==> src/rtl/piso_rr_scheduler.sv <==
// Two-requester round-robin front end for a shared MSB-first serializer.
// Each granted word is shifted out with a valid strobe, followed by an optional idle gap.
module piso_rr_scheduler #(
  parameter int unsigned WIDTH = 4,
  parameter int unsigned GAP   = 1
) (
  input  logic             clk,
  input  logic             reset,
  input  logic             req0_valid,
  input  logic [WIDTH-1:0] req0_data,
  output logic             req0_ready,
  input  logic             req1_valid,
  input  logic [WIDTH-1:0] req1_data,
  output logic             req1_ready,
  output logic             sdo,
  output logic             sdo_valid,
  output logic             sdo_src,
  output logic             frame_done,
  output logic             busy
);

  localparam int unsigned CW = $clog2(WIDTH + 1);

  typedef enum logic [1:0] {
    S_IDLE,
    S_SHIFT,
    S_GAP
  } state_t;

  state_t           r_state;
  state_t           w_next;
  logic [WIDTH-1:0] r_shift;
  logic [CW-1:0]    r_bitcnt;
  logic [3:0]       r_gapcnt;
  logic             r_sdo;
  logic             r_sdo_valid;
  logic             r_src;
  logic             r_frame_done;
  logic             r_last_grant;

  logic             w_grant0;
  logic             w_grant1;
  logic             w_hs;
  logic             w_last_bit;
  logic [WIDTH-1:0] w_hs_data;

  assign w_last_bit = (r_bitcnt == CW'(WIDTH));
  assign w_hs       = w_grant0 || w_grant1;
  assign w_hs_data  = w_grant1 ? req1_data : req0_data;

  always_ff @(posedge clk) begin
    if (reset) r_state <= S_IDLE;
    else       r_state <= w_next;
  end

  // On a tie the requester that did not win last time is granted.
  always_comb begin
    w_next   = r_state;
    w_grant0 = 1'b0;
    w_grant1 = 1'b0;
    case (r_state)
      S_IDLE: begin
        if (req0_valid && req1_valid) begin
          w_grant0 = r_last_grant;
          w_grant1 = !r_last_grant;
        end else begin
          w_grant0 = req0_valid;
          w_grant1 = req1_valid;
        end
        if (w_grant0 || w_grant1) w_next = S_SHIFT;
      end
      S_SHIFT: begin
        if (w_last_bit) w_next = (GAP == 0) ? S_IDLE : S_GAP;
      end
      S_GAP: begin
        if (r_gapcnt <= 4'd1) w_next = S_IDLE;
      end
      default: w_next = S_IDLE;
    endcase
  end

  // The MSB is driven straight from the handshake data so it appears one cycle later.
  always_ff @(posedge clk) begin
    if (reset) begin
      r_shift      <= '0;
      r_bitcnt     <= '0;
      r_gapcnt     <= '0;
      r_sdo        <= 1'b0;
      r_sdo_valid  <= 1'b0;
      r_src        <= 1'b0;
      r_frame_done <= 1'b0;
      r_last_grant <= 1'b1;
    end else begin
      case (r_state)
        S_IDLE: begin
          if (w_hs) begin
            r_shift      <= {w_hs_data[WIDTH-2:0], 1'b0};
            r_sdo        <= w_hs_data[WIDTH-1];
            r_sdo_valid  <= 1'b1;
            r_bitcnt     <= CW'(1);
            r_src        <= w_grant1;
            r_last_grant <= w_grant1;
            r_frame_done <= 1'b0;
          end
        end
        S_SHIFT: begin
          if (w_last_bit) begin
            r_sdo        <= 1'b0;
            r_sdo_valid  <= 1'b0;
            r_frame_done <= 1'b0;
            r_bitcnt     <= '0;
            r_gapcnt     <= 4'(GAP);
          end else begin
            r_sdo        <= r_shift[WIDTH-1];
            r_shift      <= {r_shift[WIDTH-2:0], 1'b0};
            r_bitcnt     <= r_bitcnt + CW'(1);
            r_frame_done <= (r_bitcnt == CW'(WIDTH - 1));
          end
        end
        S_GAP: begin
          if (r_gapcnt != '0) r_gapcnt <= r_gapcnt - 4'd1;
        end
        default: ;
      endcase
    end
  end

  assign req0_ready = w_grant0;
  assign req1_ready = w_grant1;
  assign sdo        = r_sdo;
  assign sdo_valid  = r_sdo_valid;
  assign sdo_src    = r_src;
  assign frame_done = r_frame_done;
  assign busy       = (r_state != S_IDLE);

endmodule

==> config.mk <==
export PLATFORM = ihp-sg13g2
export DESIGN_NAME = piso_rr_scheduler
export DESIGN_NICKNAME = d
export VERILOG_FILES = /design/src/rtl/piso_rr_scheduler.sv
export SDC_FILE = /design/constraint.sdc
export NUM_CORES = 1
export LEC_CHECK = 0
export BUFFER_PORTS_ARGS = -buffer_cell sg13g2_buf_2
export CORE_AREA = 30 30 93 96
export DETAILED_ROUTE_END_ITERATION = 10
export DIE_AREA = 0 0 123 126
export GPL_TIMING_DRIVEN = 0
export PLACE_DENSITY_LB_ADDON = 0.3
export SYNTH_ARGS = -nofsm -noshare
export SYNTH_HDL_FRONTEND = slang
export SYNTH_SLANG_ARGS = --single-unit
==> constraint.sdc <==
create_clock -name clk -period 1.4 [get_ports clk]
set_input_delay 0.07 -clock clk [delete_from_list [all_inputs] [get_ports clk]]
set_output_delay 0.07 -clock clk [all_outputs]
set_load 0.005 [all_outputs]
======== Word level (Yosys, flattened, before mapping) ========
Cells that the tools add are included.
storage, ports and cells
  bits in registers ....................... 18
  input bits .............................. 12
  output and inout port bits .............. 7
  word-level logic and storage cells ...... 66
operators by class
  add/subtract/negate cells ............... 2
  order comparisons ....................... 1
  equal/unequal tests ..................... 10
  multiplexer cells ....................... 29
  reduce and logical (&&, ||, !) cells .... 15
operator list
  cell                   count
  $mux W4                5
  $pmux W4 S2            2
  $mux W1                12
  $ne A2 B2 Y1 const B   6
  $reduce_and A3 Y1      4
  $mux W2                3
  $mux W3                2
  $pmux W1 S2            3
  $pmux W2 S3            1
  $pmux W3 S2            1
  $reduce_bool A2 Y1     3
  $le A4 B1 Y1 const B   1
  $reduce_and A2 Y1      2
  $reduce_bool A4 Y1     1
  $sub A4 B1 Y4 const B  1
  $add A3 B1 Y3 const B  1
  $eq A3 B2 Y1 const B   1
  $eq A3 B3 Y1 const B   1
  $eq A2 B1 Y1 const B   1
  $eq A2 B2 Y1 const B   1
  $logic_not A2 Y1       1
  $logic_or A1 B1 Y1     2
  $logic_and A1 B1 Y1    1
  $logic_not A1 Y1       1

======== Depth between registers and ports, before layout ========
Gate-level depths: netlist of the first run.
  depth in word-level cells ............... 7
  gate-level depth with buffers ........... 6
  depth with buffers taken out ............ 5

======== Worst setup path before layout of the first run ========
No wires, ideal clock.
  kind .................................... register to register
  start ................................... register r_state[0]
  end ..................................... register r_shift[2]
  setup time .............................. 0.125 ns
  arrival ................................. 0.893 ns
  data required time ...................... 1.275 ns
  slack ................................... 0.383 ns
  stages on the path, launching flop included .. 6
  buffers on the path ..................... 0
  clock period less this slack ............ 1.017 ns
  cell sequence ........................... dfrbpq_1 nor2b_2 o21ai_1 and2_2 or4_1 a21oi_2
on the way
  word-level cells in the longest chain between the ends .. 5
  elaborated cells on any way between the ends .. 12
  those cells by class .................... 3 x eq/ne; 5 x mux; 4 x reduce/logical
ends and longest elaborated chain
  element                                                  RTL line  text
  start, declared                                          30        state_t r_state;
  start signal, assigned                                   53        else r_state <= w_next;
  $logic_not A2 Y1                                         61, 94
  $mux W1                                                  61        case (r_state)
  $mux W4 / $logic_or A1 B1 Y1 (equally long branches)     49, 48
  $mux W4 / $ne A2 B2 Y1 (equally long branches)           -
  $pmux W4 S2 / $reduce_and A3 Y1 (equally long branches)  -
  end signal, assigned                                     97        r_shift <= {w_hs_data[WIDTH-2:0], 1'b0};
  end signal, assigned                                     115       r_shift <= {r_shift[WIDTH-2:0], 1'b0};
  end, declared                                            32        logic [WIDTH-1:0] r_shift;
Parallel ways exist; a longest one is shown, timed or not. The select of a mux whose other input is x is not followed.
A chain may end at the register's enable or synchronous reset.

======== Worst setup path in the final report of the first run ========
  start ................................... register r_state[0]
  end ..................................... register r_shift[3]
The elaborated chain is that of the path after synthesis.

==> reports/results.txt, run 1 <==
# diodes - 0
Antenna violation net count after detailed routing - 0
Top post-synthesis cells by area - dfrbpq_1, nor2_1, a21oi_1
Initial Utilization - 41.27%
GRT Total Usage - 2.996%
Worst setup EP type - register
Top delay family on crit path - simple AND/OR/NAND/NOR gates
DRT iter0 DRCs - 47
Die W - 123 µm
Die height - 126 µm
FP Rows - 17
Setup Viol. Count Final - 0
VDD IR max - 3977 µV
Area share of the largest cell type after synthesis - 50.33%
Slowest stage delay, CP - 0.24 ns
Headroom to the max-slew limit - 86.72%
Core area - 4010 µm²
Clk Latency, worst-skew pair - 0.18 ns
Via-to-Cell Ratio - 5.443
CP Launch Type - register
Fmax - 780.2 MHz
Max-fanout violation count - 0
N_taps - 0
Outcome - completed
Inserted Clock Buffers - 5
Mapped Cells - 106
Syn Std Cell Area - 1655 µm²
Final Skew - 0.005820 ns
Synthesis warning total - 1
Clk sinks - 17
CP Class - register to register
Metal3 routed WL - 1.269 mm
Port bufs - 17
First-pass GRT wire length - 5.104 mm
Nets - 160
Worst Hold Class - input port to register
Total wire length - 3.112 mm
Die Outline Area - 15500 µm²
Vias - 811
Pleak - 131.5 nW
Clock Pin Slew Worst Setup and Hold Paths - 0.06 ns
Most frequent cell after synthesis - dfrbpq_1
Vias in the first global route - 834
Total power - 1.008 mW
Pin count of the biggest net entering global routing - 9
Max_cap viols - 0
Yosys reg bits - 17
Worst Path Arrival - 1.35 ns
Root buf cell - buf_2
Synthesis-to-finish area growth - 20.94%
Syn Area/Cell - 15.61 µm²
CTS tree - built
Gr ovfl total - 0
Wl on Metal2 - 1.768 mm
Drt first pass iters - 4
Drc violations - 0
# hold bufs at CTS - 0
Post-route minimum period - 1.282 ns
Ys flop type - dfrbpq_1
Pre-CTS WS - 0.1543 ns
# H-tree levels - 2
Worst-Margin Slew - 0.3331 ns
Unrepaired setup endpoints after global routing - false
Final period util - 91.55%
Setup TNS Final - 0 ns
Detailed placement HPWL - 2.458 mm
CP Cell Sequence - nor2b_2 > buf_1 > o21ai_1 > and2_2 > or4_1 > a21oi_2
Metal4 Routed Length - 74 µm
Count of final hold-check violations - 0
Slowest cell on the critical path - dfrbpq_1
Gp weighted congestion - 0.5103
Initial antenna violation count - 0
Pwr dens - 503.5 nW/µm²
Share of cells above drive strength 1 - 20.13%
CTS resizes - 0
Routed length per instance - 20.89 µm
CP max FO - 8
Cell variety after synth - 26
Slew Viols, Final - 0
Buffers & Inverters on Critical Path - 1
CP required - 1.46 ns
Final setup margin - 0.1183 ns
Total setup buffers inserted after CTS - 0
Sequential-to-total area share from yosys stat - 50.33%
CTS max path bufs - 2
Synth area leader - dfrbpq_1
Most instantiated cells after synthesis - dfrbpq_1, nor2_1, a21oi_1
Num ports - 19
==> layout by cell type (no fill, tap or decap), drive strengths merged, types with 4 or more instances in the layout <==
cell type / instances
nor3: 9
nand3: 4
inv: 12
o21ai: 6
nor2: 14
nor2b: 4
dfrbpq: 17
a21oi: 12
nand2b: 5
tiehi: 17
nand2: 6
buf: 28
==> worst paths after layout <==
check / endpoint / from / cells past startpoint / slack (ns)
hold / removal: r_shift[3] / reset / 2 / 0.04
setup reg to reg: r_shift[3] / r_state[0] / 6 / 0.12
hold reg to reg: frame_done / frame_done / 2 / 0.30
setup / recovery: r_shift[3] / r_state[0] / 6 / 0.12
==> report_power, final <==
part	internal, mW	switching (mW)
combinational	0.0581	0.0658
clock	0.0774	0.110
sequential	0.684	0.0114
total	0.820	0.188
==> final cells by class <==
| type | instances | area, µm² |
|---|---|---|
| Buffer | 4 | 39.92 |
| Clock buffer | 5 | 45.36 |
| Clock inverter | 3 | 16.33 |
| Fill cell | 242 | 2009 |
| Inverter | 9 | 48.99 |
| Multi-Input combinational cell | 75 | 725.8 |
| Sequential cell | 17 | 832.8 |
| Tie cell | 17 | 123.4 |
| Timing Repair Buffer | 19 | 168.7 |
==> cell families after synthesis <==
logic type / after synthesis / synth area share [%]
buffers and inverters: 13 / 5.373
muxes: 3 / 3.290
and+or+nand+nor: 48 / 25.44
AOI/OAI and AO/OA: 23 / 14.25
DFF: 17 / 50.33
xor gates and xnor gates: 1 / 0.8772
other: 1 / 0.4386
==> sequential cells by signal (all words and copies together) (netlist names) <==
register and count:
frame_done 1, r_bitcnt 3, r_gapcnt 4, r_last_grant 1
r_shift 3, r_state 2, sdo 1, sdo_src 1
sdo_valid 1
==> worst register-to-register path: cells and delay by family, from the launching register on <==
family          cells  stage delay, ns
compound gates      2            0.23
buf+inv             1            0.17
flops               1            0.24
simple gates        3            0.52
==> through the flow <==
stage,util [%],hold slack (ns),std cells,area [µm²]
after floorplan,-,0.2025,122,1771
after global placement,48.01,0.2352,139,1925
after detailed placement,48.37,0.2362,141,1940
after CTS,49.91,0.03649,149,2001
after global routing,49.91,0.02679,149,2001
final,49.91,0.04487,149,2001
==> routing by layer <==
metal | global-route usage [%] | vias to the layer above | part of all wire (%)
Metal5 | 0 | - | 0
Metal4 | 0 | 0 | 2.4
Metal3 | 4.457 | 21 | 41
Metal2 | 7.977 | 352 | 57
Metal1 | - | 438 | -
No activity file was read; power rests on OpenSTA's default activity.
==> run 2, diff against run 1 <==
CTS_BUF_LIST = sg13g2_buf_4   (was default)
==> run 2 against run 1 <==
Effect of this change:
- worst hold slack better by 0.0039 ns
- clock skew shrank 0.0025 ns
- first-iteration DRC count up 4.3%
- largest power group unchanged
- register-to-register slack barely moved
- non-clock buffer count unchanged
- largest cell class unchanged
- wire length decreased by 0.32%
==> reports/results.txt, run 2 (same netlist as run 1, synthesis figures left out) <==
Register name with the most flops - r_gapcnt
Max-fanout violation count - 0 (unchanged)
Clock share of power - 23.5% (+4.8 points)
Vias - 813 (+0.25%)
Final core occ - 50.59% (+0.68 points)
GRT Total Usage - 2.970% (-0.026 points)
Setup crit start - r_state[0]
Pin count of the biggest net entering global routing - 9 (unchanged)
Worst-Margin Slew - 0.3432 ns (+0.01011 ns)
CP Launch Type - register
FP Rows - 17 (unchanged)
Port bufs - 17 (unchanged)
Switching share of power - 17.83% (-0.78 points)
Metal3 routed WL - 1.292 mm (+1.8%)
Initial Utilization - 41.27% (unchanged)
DRT iter0 DRCs - 49 (+4.3%)
Pleak - 131.1 nW (-0.31%)
Worst setup EP type - register
Unrepaired setup endpoints after global routing - false
Clock Pin Slew Worst Setup and Hold Paths - 0.04 ns (-0.02 ns)
Synthesis-to-finish area growth - 22.59%
Pint - 883.1 µW (+7.7%)
CP Class - register to register
Worst Hold Class - input port to register
Die Outline Area - 15500 µm² (unchanged)
Clk sinks - 17 (unchanged)
CTS tree - built
VDD IR max - 4003 µV (+0.65%)
Post-route minimum period - 1.269 ns (-0.01310 ns)
R2r setup slk - 0.13 ns (about the same)
Die height - 126 µm (unchanged)
Total setup buffers inserted after CTS - 0 (unchanged)
Share of cells above drive strength 1 - 20.13% (unchanged)
Initial antenna violation count - 0 (unchanged)
Placed insts - 141 (unchanged)
Max reg flops - 4 (unchanged)
Wl on Metal2 - 1.738 mm (-1.7%)
Pwr dens - 529.9 nW/µm² (+5.2%)
Drt first pass iters - 4 (unchanged)
# diodes - 0 (unchanged)
Max_cap viols - 0 (unchanged)
Sw Pwr - 191.6 µW (+2.2%)
# hold bufs at CTS - 0 (unchanged)
Setup Viol. Count Final - 0 (unchanged)
Slew Viols, Final - 0 (unchanged)
Combinational power share - 11.5% (-0.8 points)
Die W - 123 µm (unchanged)
CTS max path bufs - 2 (unchanged)
Top Metal Used - Metal4
Drc violations - 0 (unchanged)
Fmax - 788.2 MHz (+1.0%)
N_taps - 0 (unchanged)
Worst Path Arrival - 1.33 ns (-0.02 ns)
Outcome - completed
Nets - 160 (unchanged)
Via-to-Cell Ratio - 5.456 (+0.25%)
Final Skew - 0.003321 ns (-0.002499 ns)
Reg2reg start - r_state[0]
CTS resizes - 0 (unchanged)
Gr ovfl total - 0 (unchanged)
# H-tree levels - 2 (unchanged)
Inserted Clock Buffers - 5 (unchanged)
Hold path startpoint - reset
Total wire length - 3.102 mm (-0.32%)
Reg power frac - 65.0% (-4.1 points)
Metal4 Routed Length - 71 µm (-4.1%)
Clk Latency, worst-skew pair - 0.18 ns (about the same)
Post-Layout Cell Count - 149 (unchanged)
Dpl cell area - 1940 µm² (unchanged)
Vias in the first global route - 842 (+0.96%)
CP max FO - 8 (unchanged)
Num ports - 19 (unchanged)
Setup TNS Final - 0 ns (unchanged)
Count of final hold-check violations - 0 (unchanged)
Detailed placement HPWL - 2.458 mm (unchanged)
Antenna violation net count after detailed routing - 0 (unchanged)
Gp weighted congestion - 0.5103 (unchanged)
Biggest regs - r_gapcnt (4), r_bitcnt (3), r_shift (3)
CP required - 1.46 ns (about the same)
Most frequent cells in the layout - buf_2, dfrbpq_1, tiehi
Final period util - 90.62% (-0.94 points)
Headroom to the max-slew limit - 86.31% (-0.40 points)
Core area - 4010 µm² (unchanged)
Root buf cell - buf_4
Post-route cell area - 2029 µm² (+1.4%)
Commonest non-fill, non-tap cell in the layout - buf_2
First-pass GRT wire length - 5.083 mm (-0.41%)
Worst hold stages - 2 (unchanged)
Fill cell count - 238 (-1.7%)
Worst r2r path cells - 6 (unchanged)
Routed length per instance - 20.82 µm (-0.32%)
==> run 2: cell count changes in the layout (fill, tap and decap cells not counted) <==
| cell | change |
|---|---|
| buf_4 | +5 |
| buf_2 | -5 |
==> run 2: stage by stage <==
| stage | setup slack, ns | total power [mW] | hold slack [ns] |
|---|---|---|---|
| after global placement | 0.2408 | 0.8244 | 0.2352 |
| after detailed placement | 0.1543 | 0.8298 | 0.2362 |
| final | 0.1314 | 1.075 | 0.04881 |
| after CTS | 0.1350 | 1.088 | 0.04541 |
| after global routing | 0.03057 | 1.123 | 0.04808 |
| after floorplan | 0.3826 | 0.7863 | 0.2025 |
==> run 2: cell type report <==
cell class	count	area, µm²	area share (%)
multi-input cells	75	725.8	35.78
inverters	9	48.99	2.415
plain buffers	4	39.92	1.968
flip-flops and latches	17	832.8	41.06
clock buffers	5	72.58	3.578
clock inverters	3	16.33	0.8050
tie cells	17	123.4	6.082
repair buffers	19	168.7	8.318
==> run 2: worst max-delay path, stage by stage (launching register included) <==
cell      delay, ns
dfrbpq_1       0.23
nor2b_2        0.14
buf_1          0.17
o21ai_1        0.16
and2_2         0.16
or4_1          0.22
a21oi_2        0.06
==> run 2: final timing paths <==
| kind | end |
|---|---|
| max | r_shift[3] |
| min | r_shift[3] |
| max reg2reg | r_shift[3] |
| min reg2reg | frame_done |
==> run 2: per-layer routing <==
metal / track usage (%) / vias to the layer above
Metal3: 4.480 / 19
Metal1: - / 442
Metal4: 0 / 0
Metal2: 7.828 / 352
Metal5: 0 / -
==> run 2: power groups by stage <==
stage | Clock [mW] | Combinational, mW | Sequential, mW
final | 0.252 | 0.124 | 0.699
after CTS | 0.264 | 0.125 | 0.699
after floorplan | 0 | 0.0825 | 0.704
after detailed placement | 0 | 0.124 | 0.706
after global routing | 0.282 | 0.141 | 0.700
after global placement | 0 | 0.120 | 0.705
==> run 3, diff against run 2 <==
ABC_AREA = 1   (was default)
CTS_CLUSTER_SIZE = 5   (was default)
==> run 3 against run 2 <==
Effect of this change:
- cell count up 26%
- highest routed layer unchanged
- wire length grew 13%
- power is 2.2% higher
- global-route usage grew 0.43 points
- critical path type unchanged
- die area stayed put
==> reports/results.txt, run 3 <==
Outcome - completed
Commonest non-fill, non-tap cell in the layout - nand2_1
Buffers & Inverters on Critical Path - 3 (+2)
Die height - 126 µm (unchanged)
CP max FO - 8 (unchanged)
Placed insts - 180 (+28%)
DRT iter0 DRCs - 44 (-10%)
Post-route cell area - 2228 µm² (+9.8%)
Headroom to the max-slew limit - 92.65% (+6.3 points)
Biggest regs - r_gapcnt (4), r_bitcnt (3), r_shift (3)
Ys flop type - dfrbpq_1
Worst Path Arrival - 1.17 ns (-0.16 ns)
Reg2reg start - r_state[1]
CTS resizes - 0 (unchanged)
Vias - 971 (+19%)
Gp weighted congestion - 0.4702 (-7.9%)
Syn Area/Cell - 12.81 µm² (-18%)
CP required - 1.48 ns (+0.02 ns)
Clk Latency, worst-skew pair - 0.19 ns (about the same)
Worst-Margin Slew - 0.1842 ns (-0.1590 ns)
Pin count of the biggest net entering global routing - 9 (unchanged)
Die W - 123 µm (unchanged)
Via-to-Cell Ratio - 5.165 (-5.3%)
Total setup buffers inserted after CTS - 0 (unchanged)
# diodes - 0 (unchanged)
Fmax - 918.1 MHz (+16%)
Top delay family on crit path - simple AND/OR/NAND/NOR gates
Final period util - 77.80% (-13 points)
Pleak - 118.5 nW (-9.6%)
Yosys reg bits - 17 (unchanged)
Initial Utilization - 46.02% (+4.8 points)
Core area - 4010 µm² (unchanged)
Pre-CTS WS - 0.3409 ns (+0.1866 ns)
Synthesis warning total - 1 (unchanged)
Detailed placement HPWL - 2.901 mm (+18%)
Cell variety after synth - 20 (-23%)
Sequential-to-total area share from yosys stat - 45.13% (-5.2 points)
Final setup margin - 0.3107 ns (+0.1794 ns)
Nets - 199 (+24%)
CP Cell Sequence - inv_4 > nand2_1 > inv_2 > buf_1 > nand2_1 > nand3_1 > nand2_1 > nor2_1 > nor2_1
Gr ovfl total - 0 (unchanged)
Setup TNS Final - 0 ns (unchanged)
Setup Viol. Count Final - 0 (unchanged)
GRT Total Usage - 3.402% (+0.43 points)
Hold slack - 0.04773 ns (-0.001081 ns)
Fill cell count - 243 (+2.1%)
Top post-synthesis cells by area - dfrbpq_1, nand2_1, nor2_1
Unrepaired setup endpoints after global routing - false
Most frequent cell after synthesis - nand2_1
CP Class - register to register
# H-tree levels - 2 (unchanged)
CP Launch Type - register
N_taps - 0 (unchanged)
Die Outline Area - 15500 µm² (unchanged)
Max reg flops - 4 (unchanged)
Total power - 1.098 mW (+2.2%)
Inserted Clock Buffers - 5 (unchanged)
# hold bufs at CTS - 0 (unchanged)
Drc violations - 0 (unchanged)
Final Skew - 0.003769 ns (+0.0004480 ns)
Share of cells above drive strength 1 - 15.43% (-4.7 points)
Mapped Cells - 144 (+36%)
Slowest cell on the critical path - dfrbpq_1
Vias in the first global route - 958 (+14%)
Worst setup EP type - register
First-pass GRT wire length - 5.788 mm (+14%)
Port bufs - 18 (+1)
Slew Viols, Final - 0 (unchanged)
Synth area leader - dfrbpq_1
Max_cap viols - 0 (unchanged)
Initial antenna violation count - 0 (unchanged)
Num ports - 19 (unchanged)
CTS tree - built
Most instantiated cells after synthesis - nand2_1, nor2_1, dfrbpq_1
Count of final hold-check violations - 0 (unchanged)
Max-fanout violation count - 0 (unchanged)
FP Rows - 17 (unchanged)
Pwr dens - 492.9 nW/µm² (-7.0%)
Area share of the largest cell type after synthesis - 45.13% (-5.2 points)
Clk sinks - 17 (unchanged)
Total wire length - 3.497 mm (+13%)
Worst Hold Class - input port to register
Setup crit start - r_state[1]
Syn Std Cell Area - 1845 µm² (+12%)
Dpl cell area - 2139 µm² (+10%)
Antenna violation net count after detailed routing - 0 (unchanged)
CTS max path bufs - 2 (unchanged)
Most frequent cells in the layout - nand2_1, inv_1, nor2_1
Most used cell, CP - nand2_1
Drt first pass iters - 4 (unchanged)
Final core occ - 55.57% (+5.0 points)
VDD IR max - 5446 µV (+36%)
Post-Layout Cell Count - 188 (+26%)
Hold path startpoint - reset
Root buf cell - buf_4
Post-route minimum period - 1.089 ns (-0.1794 ns)
Routed length per instance - 18.60 µm (-11%)
Clock Pin Slew Worst Setup and Hold Paths - 0.04 ns (about the same)
Slowest stage delay, CP - 0.21 ns (-0.02 ns)
Synthesis-to-finish area growth - 20.75%
Register name with the most flops - r_gapcnt
[run 3: final cells by class]
class                      instances  area (µm²)  share of cell area (%)
inverter                          18       105.2                   4.723
timing repair buffer              20       177.8                   7.980
clock buffer                       5       72.58                   3.257
multi-input combinational        106       878.2                   39.41
clock inverter                     3       16.33                  0.7329
sequential                        17       832.8                   37.38
buffer                             2       21.77                  0.9772
tie                               17       123.4                   5.537
[run 3: worst paths after layout]
check / to / slack [ns] / cells after the start
worst max-delay path: r_shift[2] / 0.31 / 9
worst min register to register: sdo_src / 0.30 / 2
worst min-delay path: r_bitcnt[2] / 0.05 / 2
worst max register to register: r_shift[2] / 0.31 / 9
[run 3: logic make-up after synthesis]
| group | after synthesis | synth area share, % |
|---|---|---|
| xor gates and xnor gates | 1 | 0.7866 |
| other | 1 | 0.3933 |
| DFF | 17 | 45.13 |
| AOI/OAI and AO/OA | 16 | 7.866 |
| and+or+nand+nor | 89 | 38.94 |
| buffers and inverters | 20 | 6.883 |
[run 3: report_power, final]
part	internal [mW]	switching, mW
clock	0.137	0.117
combinational	0.0557	0.0802
sequential	0.693	0.0145
[run 3: metal layers]
layer | part of all wire [%] | vias up | wire length, µm | GRT usage, %
Metal5 | 0 | - | 0 | 0
Metal4 | 2.2 | 0 | 78 | 0.05976
Metal3 | 34 | 16 | 1198 | 4.075
Metal2 | 63 | 411 | 2219 | 10.31
Metal1 | - | 544 | - | -
[run 3: worst register-to-register path, stage delays in order (launching register included)]
cell,delay [ns]
dfrbpq_1,0.21
inv_4,0.04
nand2_1,0.08
inv_2,0.05
buf_1,0.16
nand2_1,0.14
nand3_1,0.11
nand2_1,0.07
nor2_1,0.08
nor2_1,0.04
